**config.mk**
```make
export PLATFORM = ihp-sg13g2
export DESIGN_NAME = pwm_capture
export DESIGN_NICKNAME = d
export VERILOG_FILES = /design/src/rtl/pwm_capture.sv
export SDC_FILE = /design/constraint.sdc
export NUM_CORES = 1
export LEC_CHECK = 0
export ABC_AREA = 1
export BUFFER_PORTS_ARGS = -buffer_cell sg13g2_buf_2
export CORE_MARGIN = 18
export CORE_UTILIZATION = 55
export CTS_BUF_LIST = sg13g2_buf_8
export DETAILED_ROUTE_END_ITERATION = 10
export PLACE_DENSITY = 0.85
export SETUP_SLACK_MARGIN = 0.15
export SLEW_MARGIN = 20
export SYNTH_ARGS = -nofsm -noshare
export SYNTH_HDL_FRONTEND = slang
export SYNTH_SLANG_ARGS = --single-unit
```
**constraint.sdc**
```tcl
create_clock -name clk -period 2.8 [get_ports clk]
set_input_delay 0 -clock clk [delete_from_list [all_inputs] [get_ports clk]]
set_output_delay 0 -clock clk [all_outputs]
set_load 0.02 [all_outputs]
```
**src/rtl/pwm_capture.sv**
```systemverilog
// pwm_capture: measures an asynchronous PWM input in clk cycles.
// Synchronizes the input, decodes edges and reports the last complete period
// (rise to rise) and its high time, with a one-cycle valid strobe. A missing
// rise for 2^CNT_W-1 cycles raises stuck_o instead of producing a measurement.
//
// Ports:
//   clk      - clock, all state on rising edge
//   res_ni   - asynchronous active-low reset
//   pwm_i    - PWM input, asynchronous to clk
//   en_i     - capture enable (synchronous)
//   period_o - last measured period in cycles
//   high_o   - high time of that period in cycles
//   valid_o  - one-cycle strobe for new period_o/high_o
//   stuck_o  - no rising edge within the counter range (level)
//   level_o  - synchronized input level
module pwm_capture #(
  parameter int unsigned CNT_W = 9
) (
  input  logic             clk,
  input  logic             res_ni,
  input  logic             pwm_i,
  input  logic             en_i,
  output logic [CNT_W-1:0] period_o,
  output logic [CNT_W-1:0] high_o,
  output logic             valid_o,
  output logic             stuck_o,
  output logic             level_o
);

  localparam logic [CNT_W-1:0] CntMax = '1;
  localparam logic [CNT_W-1:0] CntOne = CNT_W'(1);

  typedef enum logic [2:0] {
    StIdle,
    StWaitLow,
    StWaitRise,
    StMeas,
    StStall
  } state_e;

  logic             r_pwm_m, r_pwm_s, r_pwm_d;
  logic [1:0]       r_sync_fill;
  state_e           r_state, w_state_nxt;
  logic [CNT_W-1:0] r_cnt, w_cnt_nxt;
  logic [CNT_W-1:0] r_high_lat, w_high_lat_nxt;
  logic [CNT_W-1:0] r_period, w_period_nxt;
  logic [CNT_W-1:0] r_high, w_high_nxt;
  logic             r_valid, w_valid_nxt;
  logic             r_stuck, w_stuck_nxt;

  logic w_rise, w_fall, w_sync_full;

  assign w_rise      = r_pwm_s & ~r_pwm_d;
  assign w_fall      = ~r_pwm_s & r_pwm_d;
  // The synchronizer comes out of reset holding 0; a low level on r_pwm_s is only
  // trusted once real samples have propagated through both stages, otherwise an
  // input already high at reset release would look like a genuine rise.
  assign w_sync_full = r_sync_fill[1];

  always_ff @(posedge clk or negedge res_ni) begin
    if (!res_ni) begin
      r_pwm_m     <= 1'b0;
      r_pwm_s     <= 1'b0;
      r_pwm_d     <= 1'b0;
      r_sync_fill <= 2'b00;
    end else begin
      r_pwm_m     <= pwm_i;
      r_pwm_s     <= r_pwm_m;
      r_pwm_d     <= r_pwm_s;
      r_sync_fill <= {r_sync_fill[0], 1'b1};
    end
  end

  always_ff @(posedge clk or negedge res_ni) begin
    if (!res_ni) begin
      r_state    <= StIdle;
      r_cnt      <= '0;
      r_high_lat <= '0;
      r_period   <= '0;
      r_high     <= '0;
      r_valid    <= 1'b0;
      r_stuck    <= 1'b0;
    end else begin
      r_state    <= w_state_nxt;
      r_cnt      <= w_cnt_nxt;
      r_high_lat <= w_high_lat_nxt;
      r_period   <= w_period_nxt;
      r_high     <= w_high_nxt;
      r_valid    <= w_valid_nxt;
      r_stuck    <= w_stuck_nxt;
    end
  end

  always_comb begin
    w_state_nxt    = r_state;
    w_cnt_nxt      = r_cnt;
    w_high_lat_nxt = r_high_lat;
    w_period_nxt   = r_period;
    w_high_nxt     = r_high;
    w_valid_nxt    = 1'b0;
    w_stuck_nxt    = r_stuck;

    if (!en_i) begin
      // Disable wins over any simultaneous rise: no strobe, measurements hold.
      w_state_nxt = StIdle;
      w_cnt_nxt   = '0;
      w_stuck_nxt = 1'b0;
    end else begin
      unique case (r_state)
        StIdle: begin
          w_state_nxt = StWaitLow;
          w_cnt_nxt   = '0;
          w_stuck_nxt = 1'b0;
        end
        StWaitLow: begin
          if (!r_pwm_s && w_sync_full) w_state_nxt = StWaitRise;
        end
        StWaitRise: begin
          if (w_rise) begin
            w_state_nxt = StMeas;
            w_cnt_nxt   = CntOne;
          end
        end
        StMeas: begin
          if (w_fall) w_high_lat_nxt = r_cnt;
          if (w_rise) begin
            // A rise exactly at CntMax is still a valid full-range period.
            w_period_nxt = r_cnt;
            w_high_nxt   = r_high_lat;
            w_valid_nxt  = 1'b1;
            w_cnt_nxt    = CntOne;
          end else if (r_cnt == CntMax) begin
            w_state_nxt = StStall;
            w_stuck_nxt = 1'b1;
          end else begin
            w_cnt_nxt = r_cnt + CntOne;
          end
        end
        StStall: begin
          // Period across a stall is unknown, so restart without a strobe.
          if (w_rise) begin
            w_state_nxt = StMeas;
            w_cnt_nxt   = CntOne;
            w_stuck_nxt = 1'b0;
          end
        end
        default: w_state_nxt = StIdle;
      endcase
    end
  end

  assign period_o = r_period;
  assign high_o   = r_high;
  assign valid_o  = r_valid;
  assign stuck_o  = r_stuck;
  assign level_o  = r_pwm_s;

endmodule

```
==> results.json, run 1 <==
{
  "outcome": "finished, final reports clean",
  "dr.pass1.iters": 4,
  "r2r_setup_slack_ps": 1320,
  "cts_tree": "done",
  "synth_cells": 190,
  "cp_num_buf_inv": 3,
  "slew_viol_final": 0,
  "grt_pass1_wl_um": 8420,
  "n_antenna_cell": 0,
  "finalNonFillerCells": 233,
  "ys_types": 24,
  "cap_violations": 0,
  "ant_nets": 0,
  "ios": 25,
  "antenna_found_initial": 0,
  "tapCellCount": 0,
  "cp_max_fo": 8,
  "final.min_clock_period_ps": 1480,
  "num_rows": 21,
  "fmaxAchievable_mhz": 676,
  "total_leakage_power_nw": 169,
  "h-tree-depth": 3,
  "crit_cells": 7,
  "reg2reg_depth": 7,
  "slowest_delay_ps": 260,
  "syn-cell-area_sq_um": 3560,
  "wl_um": 5170,
  "wl_per_cell_um": 22.2,
  "drv_fanout": 0,
  "core_area_sq_um": 6360,
  "syn_avg_cell_area_sq_um": 18.7,
  "port_buffers": 24,
  "mostFrequentLayoutCells": "46 x dfrbpq_1, 24 x nand2_1, 24 x buf_2",
  "grt_max_degree": 9,
  "tightest_slew_ps": 287,
  "path_class": "reg2reg",
  "p_per_area_nw_per_um2": 410,
  "nFillCells": 311,
  "r2r_end": "high_o[2]",
  "arrival_ps": 1530,
  "floorplan.initialDensity_pct": 55.9,
  "drc": 0,
  "finalHoldViolations": 0,
  "cts_buffers": 9,
  "layout-drive-gt1-share_pct": 17.6,
  "cts-root-buf": "buf_8",
  "min_period_over_period_pct": 52.8,
  "area_growth_pct": 13.4,
  "num-nets-final": 237,
  "die_h_um": 116,
  "slowest_stage": "nor2_1",
  "crit_chain": "inv_4 > nand3_1 > nor2_1 > inv_1 > nor2_1 > buf_1 > mux2_1",
  "clock_sinks": 46,
  "placed_area_sq_um": 3800,
  "layout_commonest_cell": "dfrbpq_1",
  "hp-class": "in2async",
  "vias_per_cell": 5.96,
  "finalSetupViolCount": 0,
  "clk_pin_slew_ps": 30,
  "postLayoutCellArea_sq_um": 4040,
  "clk_latency_ps": 170,
  "reg2reg_from": "r_state[2]",
  "initialDrtViolationCount": 65,
  "clock_path_buffers": 2,
  "grt_usage_pct": 5.60,
  "crit_top_cell": "nor2_1",
  "dp_hpwl_um": 3950,
  "worstSetupEndpointType": "register",
  "die_w_um": 116,
  "total_power_mw": 1.65,
  "fin_skew_ps": 2.80,
  "path_delay_family": "simple AND/OR/NAND/NOR gates",
  "ys_seq_area_share_pct": 63.3,
  "ir_drop_mv": 2.98,
  "required_ps": 2850,
  "cts_resized": 0,
  "ys_seq_elements": 46,
  "die-area_sq_um": 13600,
  "ys_warn_count": 1,
  "grt_pass1_vias": 1403,
  "placedCellCount": 221,
  "tns_ps": 0,
  "vias": 1388,
  "max-slew-margin-rel_pct": 88.5,
  "gp_congestion": 0.469,
  "grt-ovfl-total": 0,
  "fin_hold_ws_ps": 57.9,
  "rsz0062_at_grt": "false",
  "synth_nets": 194,
  "startpoint_type": "register"
}
-- area by class of cell --
cell class / instances / area [sq um] / area share [%]
inverter: 22 / 129 / 3.19
sequential: 46 / 2250 / 55.8
timing repair buffer: 37 / 321 / 7.96
clock inverter: 2 / 10.9 / 0.270
clock buffer: 9 / 212 / 5.26
tie: 1 / 7.26 / 0.180
multi-input combinational: 116 / 1100 / 27.3
-- cells in the mapped netlist (all sizes together) --
cell | instances | area [sq um]
nand2b | 2 | 18.1
nand2 | 25 | 185
dfrbpq | 46 | 2250
nor3 | 5 | 59.9
buf | 5 | 67.1
nor2 | 18 | 134
a21oi | 14 | 132
nand3b | 1 | 12.7
inv | 22 | 129
nand3 | 17 | 154
mux2 | 9 | 163
tiehi | 1 | 7.26
a22oi | 3 | 32.5
nand4 | 2 | 21.8
xnor2 | 1 | 14.5
o21ai | 19 | 172
-- cell families (layout without fill, tap and decap cells) --
group | after synthesis | in the layout | synth area share [%]
AND/OR/NAND/NOR | 70 | 70 | 16.5
flip-flops | 46 | 46 | 63.3
AO/OA/AOI/OAI | 36 | 36 | 9.48
buffers and inverters | 27 | 70 | 5.51
multiplexers | 9 | 9 | 4.59
other | 1 | 1 | 0.204
XOR/XNOR | 1 | 1 | 0.408
-- repair_timing --
item | 4_1_cts | 5_1_grt
hold buffers | 1 | 0
endpoints found under the hold margin | 1 | 0
setup buffers | 0 | 0
-- how the worst max path moves through the flow --
| stage | to | startpoint |
|---|---|---|
| 6_report | high_o[2] | r_state[2] |
| 4_1_cts | high_o[1] | r_state[2] |
| 3_5_place_dp | high_o[2] | r_state[2] |
| 2_1_floorplan | high_o[8] | level_o |
| 5_1_grt | high_o[1] | r_state[0] |
| 3_3_place_gp | high_o[5] | r_state[2] |
-- report_power, final --
| part | internal (mW) | switching, mW | total (mW) |
|---|---|---|---|
| Combinational | 0.0820 | 0.140 | 0.222 |
| Sequential | 1.01 | 0.0330 | 1.04 |
| Clock | 0.238 | 0.149 | 0.387 |
-- state kept, by name, summed over array words and instances (netlist names) --
signal / cells
valid_o: 1
r_state: 3
r_pwm_m: 1
level_o: 1
stuck_o: 1
high_o: 9
r_high_lat: 9
r_pwm_d: 1
r_sync_fill: 2
period_o: 9
r_cnt: 9
-- per-layer routing --
layer / vias to the layer above / track usage, % / routed length (um)
Metal1: 749 / - / -
Metal2: 616 / 13.9 / 2640
Metal3: 23 / 9.13 / 2360
Metal4: 0 / 0 / 167
Metal5: - / 0 / 0
-- through the flow --
stage               util [%]  setup WS [ps]
finish                  63.4           1320
global placement        59.7           1370
detailed placement      59.7           1320
global route            63.4           1190
floorplan                  -           1700
CTS                     63.4           1320
No activity file was read; power rests on OpenSTA's default activity.
==> run 2, diff against run 1 <==
Settings changed: ABC_AREA 1 to 0, CORE_UTILIZATION 55 to 53.
Clock period 2.8 ns to 1.2 ns, I/O delays scaled along.
==> run 2 against run 1 <==
  * Clock skew rose by 0.94 ps
  * Final cell count up 12%
  * Non-clock buffer count grew 44
  * Via count grew 23%
  * Hold slack got worse by 27 ps
  * Clock-buffer cell count stayed put
  * Register-to-register slack worse by 1300 ps
  * Global-route usage up 0.68 points
  * Sequential power increased by 110%
  * Clock power is 150% higher
  * Design area rose by 18%
  * Worst setup slack lost 1300 ps
==> results.json, run 2 <==
{
  "path_class": "reg2reg",
  "layout-drive-gt1-share_pct": 30.3,
  "crit_chain": "nand2b_2 > a21o_2 > nor3_1 > or2_1 > mux2_2",
  "drc": 0,
  "p_per_area_nw_per_um2": 706,
  "vias": 1713,
  "ir_drop_mv": 5.76,
  "tapCellCount": 0,
  "nFillCells": 254,
  "finalHoldViolations": 0,
  "core_area_sq_um": 6590,
  "grt_max_degree": 9,
  "synth_top_area_share_pct": 61.0,
  "synth_cells": 170,
  "port_buffers": 24,
  "gp_congestion": 0.467,
  "total_leakage_power_nw": 156,
  "clock_path_buffers": 2,
  "floorplan.initialDensity_pct": 56.1,
  "layout_commonest_cell": "buf_1",
  "vias_per_cell": 6.56,
  "yosys-top-cells-count": "46 x dfrbpq_1, 25 x mux2_1, 12 x nor3_1",
  "max-slew-margin-rel_pct": 91.2,
  "startpoint_type": "register",
  "min_period_over_period_pct": 94.8,
  "grt_pass1_vias": 1545,
  "fin_skew_ps": 3.73,
  "cts_tree": "done",
  "ys_warn_count": 1,
  "die-area_sq_um": 14300,
  "grt_pass1_wl_um": 9740,
  "worstSetupEndpointType": "register",
  "syn-cell-area_sq_um": 3700,
  "initialDrtViolationCount": 132,
  "cts_buffers": 9,
  "ys_types": 29,
  "slowest_delay_ps": 200,
  "clock_sinks": 46,
  "grt_usage_pct": 6.28,
  "clk_latency_ps": 170,
  "total_power_mw": 3.36,
  "ios": 25,
  "dr.pass1.iters": 4,
  "cts-root-buf": "buf_8",
  "synthTopCellsByArea": "dfrbpq_1 61%, mux2_1 12%, nor3_1 2.9%",
  "yosys.area.top_type": "dfrbpq_1",
  "dp_hpwl_um": 4220,
  "wl_um": 7100,
  "multi_input_area_sq_um": 1380,
  "seq_area_sq_um": 2260,
  "tns_ps": 0,
  "fmaxAchievable_mhz": 879,
  "antenna_found_initial": 0,
  "num-nets-final": 260,
  "num_rows": 21,
  "ys_seq_area_share_pct": 61.0,
  "outcome": "finished, final reports clean",
  "ant_nets": 0,
  "cp_max_fo": 4,
  "grt-ovfl-total": 0,
  "slowest_stage": "a21o_2",
  "finalSetupViolCount": 0,
  "h-tree-depth": 3,
  "area_growth_pct": 28.8,
  "wl_per_cell_um": 27.2,
  "hp-class": "in2async",
  "die_w_um": 120,
  "synth_nets": 174,
  "cap_violations": 0,
  "rsz0062_at_grt": "true",
  "tightest_slew_ps": 221,
  "yosysMostFrequentCell": "dfrbpq_1",
  "final.min_clock_period_ps": 1140,
  "syn_avg_cell_area_sq_um": 21.7,
  "ys.flop_type": "dfrbpq_1",
  "die_h_um": 120,
  "clk_pin_slew_ps": 30,
  "mostFrequentLayoutCells": "41 x buf_1, 40 x dfrbpq_1, 30 x buf_2",
  "required_ps": 1250,
  "arrival_ps": 1190,
  "slew_viol_final": 0,
  "drv_fanout": 0,
  "n_antenna_cell": 0,
  "ys_seq_elements": 46,
  "reg2reg_depth": 5
}
==> run 2: changes by cell type after synthesis, sizes merged, moves of 3 or more <==
cell	previous run	this run
inv	22	8
nor3	5	12
mux2	9	28
nor2b	0	6
a221oi	0	3
a21oi	14	11
nand4	2	5
nand2	25	5
nand3	17	6
o21ai	19	5
and2	0	3
or2	0	4
nor2	18	11
==> run 2: per-stage QoR <==
stage	setup slack [ps]	hold slack, ps	cells	area [sq um]	utilization (%)
global route	23.2	27.7	261	4760	72.2
detailed placement	6.56	93.3	214	4040	61.3
finish	62.1	30.9	261	4760	72.2
global placement	28.9	91.3	214	4040	61.3
CTS	136	28.9	244	4460	67.6
floorplan	108	32.2	170	3720	-
==> run 2: timing repair <==
| action | 4_1_cts | 5_1_grt |
|---|---|---|
| gates resized for setup | 13 | 30 |
| pin swaps | 10 | 19 |
| hold buffers | 1 | 0 |
| endpoints found under the setup margin | 34 | 38 |
| setup buffers | 13 | 17 |
| hold endpoints to repair | 1 | 0 |
==> run 2: final timing paths <==
check / slack, ps / startpoint / end
max: 60 / r_pwm_d / r_cnt[0]
min: 30 / res_ni / period_o[6]
max reg2reg: 60 / r_pwm_d / r_cnt[0]
min reg2reg: 200 / r_sync_fill[0] / r_sync_fill[1]
max in group asynchronous: 710 / res_ni / period_o[2]
min in group clk: 150 / en_i / r_cnt[3]
==> run 2: where the power goes <==
part	internal (mW)	switching (mW)	total [mW]
sequential	2.14	0.0218	2.16
clock	0.568	0.386	0.955
combinational	0.105	0.139	0.245
==> run 2: cell families (layout without fill, tap and decap cells) <==
group                  after synthesis  after routing  share of synthesized area, %
AND/OR/NAND/NOR                     59             59                          14.9
flip-flops                          46             46                          61.0
multiplexers                        28             28                          13.9
AO/OA/AOI/OAI                       22             22                          6.09
buffers and inverters               14            105                          3.93
other                                1              1                         0.196
==> run 2: cell type report <==
type	instances	share of cell area, %
repair buffers	81	17.0
clock buffers	9	4.46
inverters	8	1.07
flip-flops and latches	46	47.6
tie cells	1	0.152
multi-input cells	109	28.9
clock inverters	7	0.800
==> run 2: critical path: cells and delay by family, from the launching register on <==
family          cells  cell delay, ps
flops               1             190
compound gates      1             200
simple gates        3             440
mux                 1             190
==> run 2: per-layer routing <==
| layer | vias to the layer above | routed length (um) | GRT usage [%] |
|---|---|---|---|
| Metal5 | - | 15 | 0 |
| Metal4 | 2 | 635 | 0.200 |
| Metal3 | 89 | 2760 | 8.89 |
| Metal2 | 804 | 3690 | 17.1 |
| Metal1 | 818 | - | - |
==> run 3, diff against run 2 <==
Settings changed: SETUP_SLACK_MARGIN 0.15 to default.
==> run 3 against run 2 <==
  * Combinational power fell by 19%
  * Clock power decreased by 3.5%
  * Global-route usage rose by 0.051 points
  * Critical endpoint is now r_cnt[8]
  * Largest power group unchanged
==> results.json, run 3 (synthesized netlist as in run 2, its figures left out) <==
{
  "outcome": "finished, final reports clean",
  "cts_tree": "done",
  "tightest_slew_ps": 223,
  "dr.pass1.iters": 4,
  "p_per_area_nw_per_um2": 745,
  "rsz0062_at_grt": "true",
  "n_antenna_cell": 0,
  "arrival_ps": 1170,
  "fin_skew_ps": 3.81,
  "vias": 1475,
  "min_period_over_period_pct": 93.8,
  "h-tree-depth": 3,
  "slowest_delay_ps": 180,
  "vias_per_cell": 6.20,
  "gp_congestion": 0.468,
  "path_class": "reg2reg",
  "pre_cts_slack_ps": -52.4,
  "num_rows": 21,
  "dr_wl_metal4_um": 183,
  "ant_nets": 0,
  "clk_pin_slew_ps": 30,
  "final.min_clock_period_ps": 1130,
  "clk_latency_ps": 170,
  "crit_chain": "nand4_1 > buf_2 > or2_2 > a221oi_1 > buf_2 > nand3_1 > a21oi_1",
  "finalNonFillerCells": 238,
  "layout_commonest_cell": "dfrbpq_1",
  "core_area_sq_um": 6590,
  "mostFrequentLayoutCells": "43 x dfrbpq_1, 30 x buf_2, 30 x buf_1",
  "cts_buffers": 9,
  "cts-root-buf": "buf_8",
  "die-area_sq_um": 14300,
  "ir_drop_mv": 5.17,
  "num-nets-final": 242,
  "tapCellCount": 0,
  "slew_viol_final": 0,
  "drc": 0,
  "grt_pass1_wl_um": 9980,
  "grt_pass1_vias": 1593,
  "grt_max_degree": 9,
  "worstSetupEndpointType": "register",
  "wl_um": 6040,
  "fin_hold_ws_ps": 37.9,
  "crit_top_cell": "buf_2",
  "initialDrtViolationCount": 163,
  "metal3_length_um": 2410,
  "required_ps": 1250,
  "ios": 25,
  "total_power_mw": 3.28,
  "hp-class": "in2async",
  "die_w_um": 120,
  "timing.final.ws_setup_ps": 74.4,
  "grt_usage_pct": 6.33,
  "cp_num_buf_inv": 2,
  "finalSetupViolCount": 0,
  "cp_max_fo": 4,
  "die_h_um": 120,
  "max-slew-margin-rel_pct": 91.1,
  "antenna_found_initial": 0,
  "dp_hpwl_um": 4490,
  "layout-drive-gt1-share_pct": 23.9,
  "startpoint_type": "register",
  "clock_path_buffers": 2,
  "final_util_pct": 66.7,
  "grt-ovfl-total": 0,
  "drt-metal2-wl_um": 3460,
  "placedCellCount": 215,
  "slowest_stage": "dfrbpq_1",
  "drv_fanout": 0,
  "wl_per_cell_um": 25.4,
  "total_leakage_power_nw": 163,
  "floorplan.initialDensity_pct": 56.1,
  "port_buffers": 24,
  "finalHoldViolations": 0,
  "cap_violations": 0,
  "clock_sinks": 46,
  "fmaxAchievable_mhz": 888,
  "area_growth_pct": 19.0,
  "path_delay_family": "simple AND/OR/NAND/NOR gates"
}
==> run 3: cell count changes in the layout (fill, tap and decap cells not counted), moves of 2 or more <==
| cell | previous run | this run |
|---|---|---|
| nor2b_1 | 3 | 5 |
| nor3_1 | 7 | 9 |
| buf_8 | 16 | 10 |
| dfrbpq_2 | 6 | 3 |
| a21oi_1 | 6 | 11 |
| dfrbpq_1 | 40 | 43 |
| buf_1 | 41 | 30 |
| nor2b_2 | 3 | 1 |
| a21oi_2 | 5 | 0 |
| nor3_2 | 5 | 3 |
| inv_1 | 13 | 9 |
==> run 3: what timing repair did <==
action,4_1_cts,5_1_grt
setup buffers,2,9
gates resized for setup,1,10
endpoints found under the hold margin,1,0
setup endpoints to repair,21,39
hold buffers,1,0
pin swaps,2,3
==> run 3: cell type report <==
cell class,instances,area (sq um)
Tie cell,1,7.26
Clock inverter,2,10.9
Fill cell,314,2190
Multi-Input combinational cell,109,1320
Clock buffer,9,212
Timing Repair Buffer,63,544
Inverter,8,45.4
Sequential cell,46,2260
==> run 3: path summary, 6_finish.rpt <==
| path | cells past startpoint | start | slack (ps) | end |
|---|---|---|---|---|
| min in group clk | 3 | en_i | 130 | r_state[2] |
| hold reg to reg | 0 | r_sync_fill[0] | 200 | r_sync_fill[1] |
| setup / recovery | 7 | r_cnt[1] | 70 | r_cnt[8] |
| max in group asynchronous | 3 | res_ni | 730 | r_cnt[4] |
| setup reg to reg | 7 | r_cnt[1] | 70 | r_cnt[8] |
| hold / removal | 1 | res_ni | 40 | valid_o |
==> run 3: layer usage <==
metal   vias up  global-route usage [%]  share of wire, %
Metal5        -                       0                 0
Metal4        0                   0.134               3.0
Metal3       29                    9.34                40
Metal2      669                    16.8                57
Metal1      777                       -                 -
==> run 3: where the power goes <==
group          total [mW]  internal (mW)  switching, mW
logic               0.198         0.0811          0.117
clock network       0.922          0.555          0.367
registers            2.16           2.14         0.0191
total                3.28           2.77          0.503
==> run 3: through the flow <==
stage                     setup TNS (ps)  cell area (sq um)
after floorplan                        0               3700
after global placement             -6.73               4040
after detailed placement            -129               4040
after CTS                          -36.3               4290
after global routing               -67.0               4400
final                                  0               4400
